The PDK used here is IHP SG13G2 with a modified .lib file: the timing, capacitance and power values were changed, while the .lef, .gds and wire RC files are unchanged. All results below are for the modified .lib, and differ from what the original PDK gives.

==> config.mk <==
export PLATFORM = ihp-sg13g2
export DESIGN_NAME = alu_issue_stage
export DESIGN_NICKNAME = d
export VERILOG_FILES = /design/src/rtl/alu_issue_stage.sv
export SDC_FILE = /design/constraint.sdc
export NUM_CORES = 2
export LEC_CHECK = 0
export BUFFER_PORTS_ARGS = -buffer_cell sg13g2_buf_2
export CAP_MARGIN = 20
export CORE_AREA = 25 25 499 502
export CTS_CLUSTER_SIZE = 4
export DETAILED_ROUTE_END_ITERATION = 7
export DIE_AREA = 0 0 524 527
export LIB_FILES = /design/modified/sg13g2_stdcell_typ_1p20V_25C.lib
export PLACE_DENSITY = 0.79
export REMOVE_ABC_BUFFERS = 1
export SYNTH_ARGS = -nofsm -noshare
export SYNTH_HDL_FRONTEND = slang
export SYNTH_SLANG_ARGS = --single-unit
==> constraint.sdc <==
create_clock -name clk -period 1.4 [get_ports clk]
set_input_delay 0.21 -clock clk [delete_from_list [all_inputs] [get_ports clk]]
set_output_delay 0.21 -clock clk [all_outputs]
set_load 0.05 [all_outputs]
==> src/rtl/alu_issue_stage.sv <==
// Single-issue RV32I ALU front end: decodes one R/I-type instruction, drives an
// external ALU for one cycle, writes the register file and holds the result.
module alu_issue_stage (
    input  logic        clk,
    input  logic        rst_n,
    input  logic        in_valid,
    output logic        in_ready,
    input  logic [31:0] in_instr,
    output logic [31:0] alu_lhs,
    output logic [31:0] alu_rhs,
    output logic [3:0]  alu_op,
    input  logic [31:0] alu_res,
    input  logic [3:0]  alu_flags,
    output logic        out_valid,
    input  logic        out_ready,
    output logic [4:0]  out_rd,
    output logic [31:0] out_result,
    output logic [3:0]  out_flags,
    output logic        out_err,
    input  logic [4:0]  dbg_addr,
    output logic [31:0] dbg_data
);

    localparam logic [1:0] S_IDLE  = 2'd0;
    localparam logic [1:0] S_ISSUE = 2'd1;
    localparam logic [1:0] S_WB    = 2'd2;

    localparam logic [6:0] OPC_R = 7'b0110011;
    localparam logic [6:0] OPC_I = 7'b0010011;
    localparam logic [6:0] F7_ALT = 7'b0100000;

    logic [1:0]  r_state;
    logic [31:0] r_rf [32];
    logic [31:0] r_lhs;
    logic [31:0] r_rhs;
    logic [3:0]  r_op;
    logic [4:0]  r_rd;
    logic        r_err;
    logic        r_wen;
    logic [31:0] r_result;
    logic [3:0]  r_flags;

    logic [6:0]  w_opcode;
    logic [4:0]  w_rd;
    logic [2:0]  w_funct3;
    logic [4:0]  w_rs1;
    logic [4:0]  w_rs2;
    logic [6:0]  w_funct7;
    logic [31:0] w_rs1_val;
    logic [31:0] w_rs2_val;
    logic [31:0] w_imm;

    logic        w_legal;
    logic        w_alt;
    logic        w_shift;
    logic [31:0] w_rhs_raw;
    logic [4:0]  w_shamt;
    logic [3:0]  w_op;
    logic [31:0] w_lhs;
    logic [31:0] w_rhs;

    assign w_opcode  = in_instr[6:0];
    assign w_rd      = in_instr[11:7];
    assign w_funct3  = in_instr[14:12];
    assign w_rs1     = in_instr[19:15];
    assign w_rs2     = in_instr[24:20];
    assign w_funct7  = in_instr[31:25];
    assign w_imm     = {{20{in_instr[31]}}, in_instr[31:20]};
    // rf[0] is reset to zero and never written, so it reads as zero directly.
    assign w_rs1_val = r_rf[w_rs1];
    assign w_rs2_val = r_rf[w_rs2];

    // NOTE: every signal assigned in always_comb gets a default first so no latch is inferred.
    always_comb begin
        w_legal   = 1'b0;
        w_alt     = 1'b0;
        w_rhs_raw = 32'd0;
        w_shamt   = 5'd0;
        case (w_opcode)
            OPC_R: begin
                w_alt     = (w_funct7 == F7_ALT);
                w_legal   = (w_funct7 == 7'd0) ||
                            (w_alt && (w_funct3 == 3'b000 || w_funct3 == 3'b101));
                w_rhs_raw = w_rs2_val;
                w_shamt   = w_rs2_val[4:0];
            end
            OPC_I: begin
                // Only shift-immediates reuse instr[31:25] as a function field; addi has no alternate form.
                w_alt     = (w_funct3 == 3'b101) && (w_funct7 == F7_ALT);
                case (w_funct3)
                    3'b001:  w_legal = (w_funct7 == 7'd0);
                    3'b101:  w_legal = (w_funct7 == 7'd0) || (w_funct7 == F7_ALT);
                    default: w_legal = 1'b1;
                endcase
                w_rhs_raw = w_imm;
                w_shamt   = in_instr[24:20];
            end
            default: w_legal = 1'b0;
        endcase

        case (w_funct3)
            3'b000:  w_op = w_alt ? 4'b1000 : 4'b0000;
            3'b101:  w_op = w_alt ? 4'b1001 : 4'b0101;
            default: w_op = {1'b0, w_funct3};
        endcase
        w_shift = (w_funct3 == 3'b001) || (w_funct3 == 3'b101);
        w_rhs   = w_shift ? {27'd0, w_shamt} : w_rhs_raw;
        w_lhs   = w_rs1_val;

        if (!w_legal) begin
            w_op  = 4'b0000;
            w_lhs = 32'd0;
            w_rhs = 32'd0;
        end
    end

    // NOTE: the register file is cleared by the asynchronous reset, which costs a reset
    // net on every storage bit but guarantees the all-zero state a debug read expects.
    always_ff @(posedge clk or negedge rst_n) begin
        if (!rst_n) begin
            r_state  <= S_IDLE;
            for (int i = 0; i < 32; i++) r_rf[i] <= 32'd0;
            r_lhs    <= 32'd0;
            r_rhs    <= 32'd0;
            r_op     <= 4'd0;
            r_rd     <= 5'd0;
            r_err    <= 1'b0;
            r_wen    <= 1'b0;
            r_result <= 32'd0;
            r_flags  <= 4'd0;
        end else begin
            // NOTE: non-blocking assignments so every register samples pre-edge values.
            case (r_state)
                S_IDLE: begin
                    if (in_valid) begin
                        r_lhs   <= w_lhs;
                        r_rhs   <= w_rhs;
                        r_op    <= w_op;
                        r_rd    <= w_rd;
                        r_err   <= !w_legal;
                        r_wen   <= w_legal && (w_rd != 5'd0);
                        r_state <= S_ISSUE;
                    end
                end
                S_ISSUE: begin
                    r_result <= r_err ? 32'd0 : alu_res;
                    r_flags  <= alu_flags;
                    if (r_wen) r_rf[r_rd] <= alu_res;
                    r_state  <= S_WB;
                end
                S_WB: begin
                    if (out_ready) r_state <= S_IDLE;
                end
                default: r_state <= S_IDLE;
            endcase
        end
    end

    assign in_ready   = (r_state == S_IDLE);
    assign out_valid  = (r_state == S_WB);
    assign alu_lhs    = r_lhs;
    assign alu_rhs    = r_rhs;
    assign alu_op     = r_op;
    assign out_rd     = r_rd;
    assign out_result = r_result;
    assign out_flags  = r_flags;
    assign out_err    = r_err;
    assign dbg_data   = (dbg_addr == 5'd0) ? 32'd0 : r_rf[dbg_addr];

endmodule

==> ihp-sg13g2_excerpts/config.mk <==
# Some lines of ihp-sg13g2/config.mk
# A value set with ?= is a default, which the design's own settings replace.
export DONT_USE_CELLS += \
sg13g2_lgcp_1 \
sg13g2_sighold \
sg13g2_slgcp_1 \
sg13g2_dfrbp_2
export IO_PLACER_V ?= Metal2
export IO_PLACER_H ?= Metal3
export CORE_MARGIN ?= 17.5
export PLACE_DENSITY ?= 0.65
export MIN_ROUTING_LAYER    ?= Metal2
export MAX_ROUTING_LAYER    ?= Metal5
==> ihp-sg13g2_excerpts/tech.lef <==
# Some lines of ihp-sg13g2/lef/sg13g2_tech.lef
LAYER Metal2
  TYPE ROUTING ;
  DIRECTION VERTICAL ;
  PITCH 0.48 ;
  WIDTH 0.20 ;
END Metal2
LAYER Metal3
  TYPE ROUTING ;
  DIRECTION HORIZONTAL ;
  PITCH 0.42 ;
  WIDTH 0.20 ;
END Metal3
LAYER Metal4
  TYPE ROUTING ;
  DIRECTION VERTICAL ;
  PITCH 0.48 ;
  WIDTH 0.20 ;
END Metal4
LAYER Metal5
  TYPE ROUTING ;
  DIRECTION HORIZONTAL ;
  PITCH 0.42 ;
  WIDTH 0.20 ;
END Metal5
# Some lines of ihp-sg13g2/lef/sg13g2_stdcell.lef
SITE CoreSite
  CLASS CORE ;
  SIZE 0.48 BY 3.78 ;
END CoreSite
==> ihp-sg13g2_excerpts/setRC.tcl <==
# Some lines of ihp-sg13g2/setRC.tcl
# Resistance in kohm and capacitance in pF, per um of wire. Final timing uses extracted values instead.
set_layer_rc -layer Metal2 -resistance 2.53519E-03 -capacitance 1.69121E-04
set_layer_rc -layer Metal3 -resistance 1.54329E-03 -capacitance 1.82832E-04
set_layer_rc -layer Metal4 -resistance 6.31424E-04 -capacitance 1.66454E-04
set_layer_rc -layer Metal5 -resistance 6.84051E-04 -capacitance 8.57431E-05
set_wire_rc -signal -resistance 2.07259E-03 -capacitance 1.73072E-04
set_wire_rc -clock -resistance 2.48603E-03 -capacitance 1.44812E-04
==> ihp-sg13g2_excerpts/modified/cells.lib <==
/* Modified .lib (not the original IHP SG13G2 values) */
/* An excerpt, not the whole library; the values are the modified ones that the flow read. Cells:
   for some kinds of gate, the type with the most total area after synthesis. Some cells of the
   worst setup path after synthesis are included. Some of that path's arcs have their delay table,
   with only the index points near the path's slews and loads. Of an arc's conditions, only those
   that set its delay on the path are kept. The other tables are samples, cut to their first index
   points. Everything else is left out. */
/* /design/modified/sg13g2_stdcell_typ_1p20V_25C.lib (modified) */
library (sg13g2_stdcell_typ_1p20V_25C) {
  delay_model : table_lookup;
  capacitive_load_unit (1,pf);
  leakage_power_unit : "1pW";
  time_unit : "1ns";
  voltage_unit : "1V";
  input_threshold_pct_fall : 50;
  input_threshold_pct_rise : 50;
  nom_voltage : 1.2;
  output_threshold_pct_fall : 50;
  output_threshold_pct_rise : 50;
  slew_lower_threshold_pct_fall : 20;
  slew_lower_threshold_pct_rise : 20;
  slew_upper_threshold_pct_fall : 80;
  slew_upper_threshold_pct_rise : 80;
  power_lut_template (POWER_7x7ds1) {
    variable_1 : input_transition_time;
    variable_2 : total_output_net_capacitance;
  }
  lu_table_template (TIMING_DELAY_7x7ds1) {
    variable_1 : input_net_transition;
    variable_2 : total_output_net_capacitance;
  }
  power_lut_template (passive_POWER_7x1ds1) {
    variable_1 : input_transition_time;
  }
  cell (sg13g2_a21o_1) {
    area : 12.7008;
    pin (X) {
      direction : "output";
      function : "((A1*A2)+B1)";
      max_capacitance : 0.3;
      timing () {
        related_pin : "A2";
        timing_sense : positive_unate;
        timing_type : combinational;
        when : "!B1";
        cell_fall (TIMING_DELAY_7x7ds1) {
          index_1 ("0.0186, 0.0966");
          index_2 ("0.039, 0.0648");
          values ( \
            "0.108655, 0.139952", \
            "0.125852, 0.157203" \
          );
        }
      }
    }
    pin (A1) {
      direction : "input";
      capacitance : 0.00298934;
    }
    pin (A2) {
      direction : "input";
      capacitance : 0.00308807;
    }
    pin (B1) {
      direction : "input";
      capacitance : 0.00289479;
    }
  }
  cell (sg13g2_a21oi_1) {
    area : 9.072;
    cell_leakage_power : 198.045;
    pin (Y) {
      direction : "output";
      function : "!((A1*A2)+B1)";
      max_capacitance : 0.3;
      timing () {
        related_pin : "A2";
        timing_sense : negative_unate;
        timing_type : combinational;
        cell_rise (TIMING_DELAY_7x7ds1) {
          index_1 ("0.0186, 0.0966");
          index_2 ("0.001, 0.0234, 0.039");
          values ( \
            "0.0296706, 0.100684, 0.149471", \
            "0.0448872, 0.118604, 0.167467" \
          );
        }
      }
    }
    pin (A1) {
      direction : "input";
      capacitance : 0.00331531;
    }
    pin (A2) {
      direction : "input";
      capacitance : 0.00335444;
    }
    pin (B1) {
      direction : "input";
      capacitance : 0.00316612;
    }
  }
  cell (sg13g2_and4_1) {
    area : 14.5152;
    cell_leakage_power : 261.283;
    pin (X) {
      direction : "output";
      function : "(A*B*C*D)";
      max_capacitance : 0.3;
      timing () {
        related_pin : "A";
        timing_sense : positive_unate;
        timing_type : combinational;
        cell_rise (TIMING_DELAY_7x7ds1) {
          index_1 ("0.0186, 0.0966, 0.174");
          index_2 ("0.001, 0.0234");
          values ( \
            "0.0864751, 0.149454", \
            "0.109334, 0.172834", \
            "0.128003, 0.1922" \
          );
        }
      }
    }
    pin (A) {
      direction : "input";
      capacitance : 0.00277263;
    }
    pin (B) {
      direction : "input";
      capacitance : 0.00292007;
    }
    pin (C) {
      direction : "input";
      capacitance : 0.00291469;
    }
    pin (D) {
      direction : "input";
      capacitance : 0.00292401;
    }
  }
  cell (sg13g2_buf_1) {
    area : 7.2576;
    cell_leakage_power : 212.912;
    pin (X) {
      direction : "output";
      function : "A";
      max_capacitance : 0.3;
      internal_power () {
        related_pin : "A";
        rise_power (POWER_7x7ds1) {
          index_1 ("0.0186, 0.0966, 0.174");
          index_2 ("0.001, 0.0234");
          values ( \
            "0.00634301, 0.00679811", \
            "0.00604179, 0.00641481", \
            "0.00608395, 0.0063576" \
          );
        }
      }
    }
    pin (A) {
      direction : "input";
      capacitance : 0.00233129;
    }
  }
  cell (sg13g2_buf_2) {
    area : 9.072;
    pin (X) {
      direction : "output";
      function : "A";
      max_capacitance : 0.6;
      timing () {
        related_pin : "A";
        timing_sense : positive_unate;
        timing_type : combinational;
        cell_rise (TIMING_DELAY_7x7ds1) {
          index_1 ("0.0186, 0.0966");
          index_2 ("0.001, 0.0468, 0.078, 0.1296, 0.216");
          values ( \
            "0.044294, 0.0996996, 0.134274, 0.191115, 0.286229", \
            "0.0738716, 0.130131, 0.164668, 0.221469, 0.3164" \
          );
        }
      }
    }
    pin (A) {
      direction : "input";
      capacitance : 0.00269784;
    }
  }
  cell (sg13g2_buf_4) {
    area : 14.5152;
    pin (X) {
      direction : "output";
      function : "A";
      max_capacitance : 1.2;
      timing () {
        related_pin : "A";
        timing_sense : positive_unate;
        timing_type : combinational;
        cell_rise (TIMING_DELAY_7x7ds1) {
          index_1 ("0.0186, 0.0966, 0.174");
          index_2 ("0.001, 0.0936, 0.156");
          values ( \
            "0.0559815, 0.115713, 0.15049", \
            "0.088924, 0.14959, 0.184186", \
            "0.112235, 0.174854, 0.209317" \
          );
        }
      }
    }
    pin (A) {
      direction : "input";
      capacitance : 0.00381321;
    }
  }
  cell (sg13g2_dfrbpq_1) {
    area : 48.9888;
    cell_leakage_power : 765.774;
    pin (Q) {
      direction : "output";
      function : "IQ";
      max_capacitance : 0.3;
      timing () {
        related_pin : "CLK";
        timing_sense : non_unate;
        timing_type : rising_edge;
        cell_rise (TIMING_DELAY_7x7ds1) {
          index_1 ("0.0186, 0.0966");
          index_2 ("0.001, 0.0234, 0.039");
          values ( \
            "0.0953503, 0.135149, 0.161572", \
            "0.118269, 0.158418, 0.184912" \
          );
        }
      }
    }
    pin (CLK) {
      direction : "input";
      capacitance : 0.00310204;
      internal_power () {
        rise_power (passive_POWER_7x1ds1) {
          index_1 ("0.0186, 0.0966, 0.174");
          values ( \
            "0.0109363, 0.0105539, 0.01058" \
          );
        }
      }
    }
    pin (D) {
      direction : "input";
      capacitance : 0.00158997;
    }
    pin (RESET_B) {
      direction : "input";
      capacitance : 0.00569706;
    }
    ff (IQ,IQN) {
      clear : "RESET_B'";
      clocked_on : "CLK";
      next_state : "D";
    }
  }
  cell (sg13g2_inv_1) {
    area : 5.4432;
    cell_leakage_power : 79.384;
    pin (Y) {
      direction : "output";
      function : "!(A)";
      max_capacitance : 0.3;
      timing () {
        related_pin : "A";
        timing_sense : negative_unate;
        timing_type : combinational;
        cell_rise (TIMING_DELAY_7x7ds1) {
          index_1 ("0.0186, 0.0966");
          index_2 ("0.001, 0.0234, 0.039");
          values ( \
            "0.0121332, 0.0500892, 0.0756008", \
            "0.0235017, 0.0751536, 0.101682" \
          );
        }
      }
    }
    pin (A) {
      direction : "input";
      capacitance : 0.0031542;
    }
  }
  cell (sg13g2_mux4_1) {
    area : 38.1024;
    cell_leakage_power : 702.112;
    pin (X) {
      direction : "output";
      function : "(A0*(!S0*!S1))+(A1*(S0*!S1))+(A2*(!S0*S1))+(A3*(S0*S1))";
      max_capacitance : 0.3;
      timing () {
        related_pin : "S0";
        timing_sense : negative_unate;
        timing_type : combinational;
        when : "(A2 * !A3 * S1)";
        cell_fall (TIMING_DELAY_7x7ds1) {
          index_1 ("0.174, 0.3294");
          index_2 ("0.001, 0.0234");
          values ( \
            "0.145424, 0.190624", \
            "0.166235, 0.211328" \
          );
        }
      }
      internal_power () {
        related_pin : "S1";
        rise_power (POWER_7x7ds1) {
          index_1 ("0.0186, 0.0966, 0.174");
          index_2 ("0.001, 0.0234, 0.039");
          values ( \
            "0.00513116, 0.00533761, 0.00536915", \
            "0.00533361, 0.00558367, 0.00560009", \
            "0.00552126, 0.00571038, 0.00576006" \
          );
        }
      }
    }
    pin (A0) {
      direction : "input";
      capacitance : 0.00378406;
    }
    pin (A1) {
      direction : "input";
      capacitance : 0.00375325;
    }
    pin (A2) {
      direction : "input";
      capacitance : 0.00378223;
    }
    pin (A3) {
      direction : "input";
      capacitance : 0.00386622;
    }
    pin (S0) {
      direction : "input";
      capacitance : 0.0112183;
    }
    pin (S1) {
      direction : "input";
      capacitance : 0.00682455;
    }
  }
  cell (sg13g2_nand2_1) {
    area : 7.2576;
    cell_leakage_power : 101.557;
    pin (Y) {
      direction : "output";
      function : "!(A*B)";
      max_capacitance : 0.3;
      timing () {
        related_pin : "A";
        timing_sense : negative_unate;
        timing_type : combinational;
        cell_rise (TIMING_DELAY_7x7ds1) {
          index_1 ("0.0186, 0.0966, 0.174");
          index_2 ("0.001, 0.0234");
          values ( \
            "0.0186288, 0.0712254", \
            "0.0358386, 0.106201", \
            "0.044427, 0.133913" \
          );
        }
      }
    }
    pin (A) {
      direction : "input";
      capacitance : 0.00372285;
    }
    pin (B) {
      direction : "input";
      capacitance : 0.00384177;
    }
  }
  cell (sg13g2_nor2_1) {
    area : 7.2576;
    cell_leakage_power : 181.602;
    pin (Y) {
      direction : "output";
      function : "!(A+B)";
      max_capacitance : 0.3;
      timing () {
        related_pin : "A";
        timing_sense : negative_unate;
        timing_type : combinational;
        cell_rise (TIMING_DELAY_7x7ds1) {
          index_1 ("0.0186, 0.0966");
          index_2 ("0.001, 0.0234, 0.039");
          values ( \
            "0.0260077, 0.107209, 0.162872", \
            "0.0406786, 0.126505, 0.182355" \
          );
        }
      }
    }
    pin (A) {
      direction : "input";
      capacitance : 0.00288865;
    }
    pin (B) {
      direction : "input";
      capacitance : 0.00277311;
    }
  }
  cell (sg13g2_o21ai_1) {
    area : 9.072;
    cell_leakage_power : 278.608;
    pin (Y) {
      direction : "output";
      function : "!((A1+A2)*B1)";
      max_capacitance : 0.3;
      timing () {
        related_pin : "A2";
        timing_sense : negative_unate;
        timing_type : combinational;
        cell_fall (TIMING_DELAY_7x7ds1) {
          index_1 ("0.0186, 0.0966, 0.174");
          index_2 ("0.001, 0.0234, 0.039");
          values ( \
            "0.0247731, 0.084214, 0.124652", \
            "0.0394163, 0.106307, 0.147267", \
            "0.0474209, 0.124521, 0.167423" \
          );
        }
      }
    }
    pin (A1) {
      direction : "input";
      capacitance : 0.00411329;
    }
    pin (A2) {
      direction : "input";
      capacitance : 0.00407553;
    }
    pin (B1) {
      direction : "input";
      capacitance : 0.00391575;
    }
  }
  cell (sg13g2_or2_1) {
    area : 9.072;
    cell_leakage_power : 187.279;
    pin (X) {
      direction : "output";
      function : "(A+B)";
      max_capacitance : 0.3;
      timing () {
        related_pin : "A";
        timing_sense : positive_unate;
        timing_type : combinational;
        cell_rise (TIMING_DELAY_7x7ds1) {
          index_1 ("0.0186, 0.0966, 0.174");
          index_2 ("0.001, 0.0234");
          values ( \
            "0.0332564, 0.0721812", \
            "0.0551829, 0.0944165", \
            "0.0693232, 0.10907" \
          );
        }
      }
    }
    pin (A) {
      direction : "input";
      capacitance : 0.00222187;
    }
    pin (B) {
      direction : "input";
      capacitance : 0.00206741;
    }
  }
  cell (sg13g2_xnor2_1) {
    area : 14.5152;
    cell_leakage_power : 455.755;
    pin (Y) {
      direction : "output";
      function : "!(A^B)";
      max_capacitance : 0.3;
      timing () {
        related_pin : "A";
        timing_sense : non_unate;
        timing_type : combinational;
        cell_rise (TIMING_DELAY_7x7ds1) {
          index_1 ("0.0186, 0.0966");
          index_2 ("0.001, 0.0234");
          values ( \
            "0.0369893, 0.126762", \
            "0.0557177, 0.148636" \
          );
        }
      }
    }
    pin (A) {
      direction : "input";
      capacitance : 0.00624019;
    }
    pin (B) {
      direction : "input";
      capacitance : 0.00564802;
    }
  }
}
Results with the modified .lib:
**Word-level counts from Yosys, hierarchy flattened**

Index checks and enable logic that the tools add are counted.

- Flip-flop bits (word level): 1137
- Input bits: 77
- Output and inout port bits: 144
- Logic and storage cells: 105

- Magnitude comparators: 5
- Equal/unequal tests: 9
- Muxes and demuxes: 29
- Bitwise gates (word level): 4
- Reductions and logical operators: 17

Operators with widths:

| kind | count |
|---|---|
| $bwmux W1024 | 1 |
| $bmux W32 S5 | 3 |
| $mux W32 | 12 |
| $demux W32 S5 | 1 |
| $pmux W32 S2 | 1 |
| $ge A6 B6 Y1 const B | 4 |
| $not A5 Y6 | 4 |
| $eq A7 B6 Y1 const B | 2 |
| $mux W4 | 3 |
| $pmux W5 S2 | 1 |
| $pmux W4 S2 | 1 |
| $eq A7 B5 Y1 const B | 1 |
| $logic_not A7 Y1 | 1 |
| $lt A6 B1 Y1 const B | 1 |
| $pmux W1 S2 | 3 |
| $pmux W2 S3 | 1 |
| $reduce_and A2 Y1 | 3 |
| $logic_not A5 Y1 | 1 |
| $reduce_bool A5 Y1 | 1 |
| $logic_and A1 B1 Y1 | 4 |
| $logic_or A1 B1 Y1 | 4 |
| $mux W2 | 2 |
| $eq A3 B1 Y1 const B | 1 |
| $eq A3 B3 Y1 const B | 1 |
| 7 further kinds | 7 |

**Depth between registers and ports, before layout**

- Depth in word-level cells: 7
- Depth in mapped cells: 9
- Depth with buffers taken out: 5

**Least setup slack after synthesis**

OpenSTA, ideal clock, no wires.

- Path kind: in2out
- From: input port dbg_addr[0]
- To: output port dbg_data[12]
- Arrival time: 906 ps
- Data required time: 1190 ps
- Slack: 284 ps
- Cell stages on the path: 7
- Path buffers: 3
- Cells stage by stage: buf_2 buf_4 buf_2 mux4_1 a21oi_1 o21ai_1 a21o_1

- Cells in the longest elaborated chain, start to end: 5
- Elaborated cells between the ends (all ways): 6
- Classes of those cells: mux (4); bitwise (1); reduce/logical (1)

Ends and longest elaborated chain:

| item | line | source |
|---|---|---|
| start, declared | 20 | `input logic [4:0] dbg_addr,` |
| $not A5 Y6 (implied by the code) | 168 | `assign dbg_data = (dbg_addr == 5'd0) ? 32'd0 : r_rf[dbg_addr];` |
| $bmux W32 S5 | 168 |  |
| $mux W32 (implied by the code) (2 in series) | 168 |  |
| $mux W32 (*) | 168 |  |
| end, declared | 21 | `output logic [31:0] dbg_data` |

Mark *: on every way between the ends. The rest lies on a longest branch, timed or not. The select of a mux whose other input is x is not followed.

**Worst setup path in the final report**

- From: input port dbg_addr[0]
- To: output port dbg_data[9]

The elaborated chain is that of the path after synthesis.

**Use of the excerpt's cells after synthesis**

Instances and area:

| cell | count | area of all instances (sq um) |
|---|---|---|
| dfrbpq_1 | 1137 | 55700.3 |
| mux4_1 | 764 | 29110.2 |
| buf_1 | 1206 | 8752.7 |
| nand2_1 | 322 | 2336.9 |
| buf_4 | 138 | 2003.1 |
| buf_2 | 174 | 1578.5 |
| o21ai_1 | 155 | 1406.2 |
| a21oi_1 | 143 | 1297.3 |
| nor2_1 | 83 | 602.4 |
| a21o_1 | 42 | 533.4 |
| and4_1 | 14 | 203.2 |
| inv_1 | 25 | 136.1 |
| or2_1 | 7 | 63.5 |
| xnor2_1 | 1 | 14.5 |
| other types (23) | 1797 | 30308.8 |
| total | 6008 | 134047.1 |

**Worst setup path after synthesis, arc by arc**

OpenSTA, ideal clock, no wires.

- Path kind: in2out
- Input arrival: 0.2100 ns

Arcs:

| cell | timing arc | edge in and out | slew at the input (ns) | fanout | output load (pF) | arc delay (ns) |
|---|---|---|---|---|---|---|
| buf_2 | A -> X | rise -> rise | 0.0000 | 5 | 0.0150 | 0.0540 |
| buf_4 | A -> X | rise -> rise | 0.0327 | 8 | 0.0326 | 0.0824 |
| buf_2 | A -> X | rise -> rise | 0.0391 | 10 | 0.1337 | 0.2036 |
| mux4_1 | S0 -> X | rise -> fall | 0.2209 | 1 | 0.0033 | 0.1564 |
| a21oi_1 | A2 -> Y | fall -> rise | 0.0238 | 1 | 0.0043 | 0.0412 |
| o21ai_1 | A2 -> Y | rise -> fall | 0.0340 | 1 | 0.0030 | 0.0332 |
| a21o_1 | A2 -> X | fall -> fall | 0.0326 | 1 | 0.0500 | 0.1251 |

- Arrival time: 0.9059 ns
- Data required time: 1.1900 ns
- Slack: 0.2841 ns

Results with the modified .lib:
==> results_dict.tcl <==
set metrics [dict create \
    setup_violations 0 \
    yosys_warnings 1 \
    place_area_mm2 0.133 \
    place_inst 5815 \
    min_period_over_period 0.964 \
    period_needed_ns 1.35 \
    start_util 0.599 \
    place.gp.congestion 0.560 \
    grt_pass1_vias 52701 \
    layout_common_cells "dfrbpq_1, mux2_1, mux4_1, buf_1, buf_2" \
    core_mm2 0.224 \
    drv_cap 0 \
    ant_nets 0 \
    grt_max_degree 17 \
    drive_above_1_share 0.209 \
    area_growth_pct 13.4 \
    drt-pass1-iter-count 5 \
    drv_fanout 1 \
    vias 53924 \
    clk_latency_ns 0.34 \
    path_class "input pin to output pin" \
    fmax_mhz 741 \
    synth_top_area_frac 0.416 \
    mappedNetlistArea_mm2 0.134 \
    die_w_um 524 \
    wl_um 357000 \
    fin_area_mm2 0.152 \
    worstPathMaxFanout 8 \
    grt_antenna_before_repair 3 \
    netlist_top_cells_area "dfrbpq_1, mux4_1, mux2_1" \
    violations "max-fanout violations" \
    worst_pin_slew_ns 0.437 \
    critPathLaunchType "input pin" \
    vdd_ir_drop_max_mv 30.8 \
    wl_per_cell_um 57.0 \
    leakage_nw 9900 \
    cts_tree "done" \
    cp.arrival_ns 1.14 \
    cts.htree.levels 6 \
    boundaryPins 221 \
    hpwl_um 257000 \
    dieArea_mm2 0.276 \
    synthFlopType "dfrbpq_1" \
    core.rowCount 125 \
    cts_sinks 1137 \
    ys_seq_area_frac 0.416 \
    final_cells 6264 \
    synth_cell_types 37 \
    gr-total-overflow 0 \
    setup_ws_ns 0.0505 \
    clk_path_buf_depth 4 \
    netlist_instances 6008 \
    fill_cells 8527 \
    grt_util_all_layers 0.161 \
    hold_path_class "input pin to flip-flop" \
    slew_headroom 0.826 \
    portBuffers 220 \
    synth_area_per_cell_um2 22.3 \
    die_h_um 527 \
    yosysTopAreaCell "dfrbpq_1" \
    taps 0 \
    num_antenna_cells 0 \
    p_per_area_mw_per_mm2 761 \
    drc 0 \
    place_ws_ns -0.201 \
    numCtsBuffers 366 \
    outcome "finished with violations" \
    synth_seq_cells 1137 \
    skew_ns 0.0124 \
    num-nets-final 6306 \
    cts_root_buf "buf_16" \
    required_ns 1.19 \
    timing.setup.tns_ns 0 \
    crit_path_end_kind "output pin" \
    grt_first_pass_wirelength_um 497000 \
    first_iter_violations 5476 \
    drt-vias-per-instance 8.61 \
    mostFrequentLayoutCell "dfrbpq_1" \
    clk_pin_slew_ns 0.02 \
    hold_viol 0 \
    slew_viol_final 0 \
]
-- cells in the mapped netlist, types with 56 or more instances --
cell and number:
buf_1 1206, dfrbpq_1 1137, mux2_1 1113, mux4_1 764
nand2_1 322, buf_2 174, o21ai_1 155, a21oi_1 143
buf_4 138, nand2b_1 121, nand3_1 116, nor2_1 83
a22oi_1 69, buf_8 65, mux2_2 56
-- kinds of logic (layout without fill, tap and decap cells) --
kind of cell / Yosys count / after routing / synth area share
xor+xnor: 1 / 1 / 0.000108
buf+inv: 1664 / 1920 / 0.123
flops: 1137 / 1137 / 0.416
compound gates: 414 / 414 / 0.0303
mux: 1933 / 1933 / 0.376
simple gates: 859 / 859 / 0.0548
-- per-layer routing --
layer	GRT usage	up-vias	wire (um)
Metal1	-	23337	-
Metal3	0.260	3508	160000
Metal5	0.00140	-	1440
Metal4	0.0235	93	32500
Metal2	0.370	26986	163000
-- sequential cells by signal (all words and copies together) (netlist names) --
signal      flops
r_rf         1024
alu_lhs        32
alu_rhs        32
out_result     32
out_rd          5
alu_op          4
out_flags       4
r_state         2
out_err         1
r_wen           1
-- timing repair --
action | 4_1_cts | 5_1_grt
setup endpoints to repair | 22 | 6
hold endpoints to repair | 113 | 0
setup buffers | 0 | 2
pin swaps | 0 | 3
resized for setup | 11 | 7
hold buffers | 44 | 0
-- cell type report --
class	instances	area, um2	area share
Clock buffer	401	18200	0.120
Clock inverter	2	12.7	0.0000836
Inverter	26	143	0.000943
Multi-Input combinational cell	3207	61900	0.407
Sequential cell	1137	55700	0.367
Timing Repair Buffer	1491	16100	0.106
-- through the flow --
stage | power (mW) | utilization | hold slack (ns)
after floorplan | 48.5 | - | 0.176
after global placement | 53.4 | 0.594 | 0.172
after detailed placement | 53.6 | 0.594 | 0.174
after CTS | 115 | 0.679 | 0.00108
after global routing | 117 | 0.680 | 0.00691
final | 116 | 0.680 | 0.0804
-- report_power, final --
group	internal, mW	switching (mW)
Clock	46.1	15.7
Combinational	3.72	5.01
Sequential	44.2	0.799
-- path summary, 6_finish.rpt --
path	depth (start not counted)	from	endpoint	slack, ns
min reg2reg	2	out_result[10]$_DFFE_PN0P_	out_result[10]$_DFFE_PN0P_	0.17
min	2	alu_res[20]	r_rf[532]$_DFFE_PN0P_	0.08
min in group asynchronous	2	rst_n	r_rf[796]$_DFFE_PN0P_	0.18
max in group asynchronous	5	rst_n	r_rf[635]$_DFFE_PN0P_	0.68
max reg2reg	8	r_state[0]$_DFFE_PN0P_	alu_rhs[21]$_DFFE_PN0P_	0.12
max	11	dbg_addr[0]	dbg_data[9]	0.05
-- critical path: stages --
cell	delay (ns)
buf_4	0.10
buf_8	0.09
buf_8	0.06
buf_4	0.11
buf_1	0.14
mux4_1	0.10
mux2_1	0.07
nand2_1	0.04
a21oi_1	0.04
a21o_1	0.06
buf_2	0.12
Note: power is estimated with default switching activity, not from simulation.
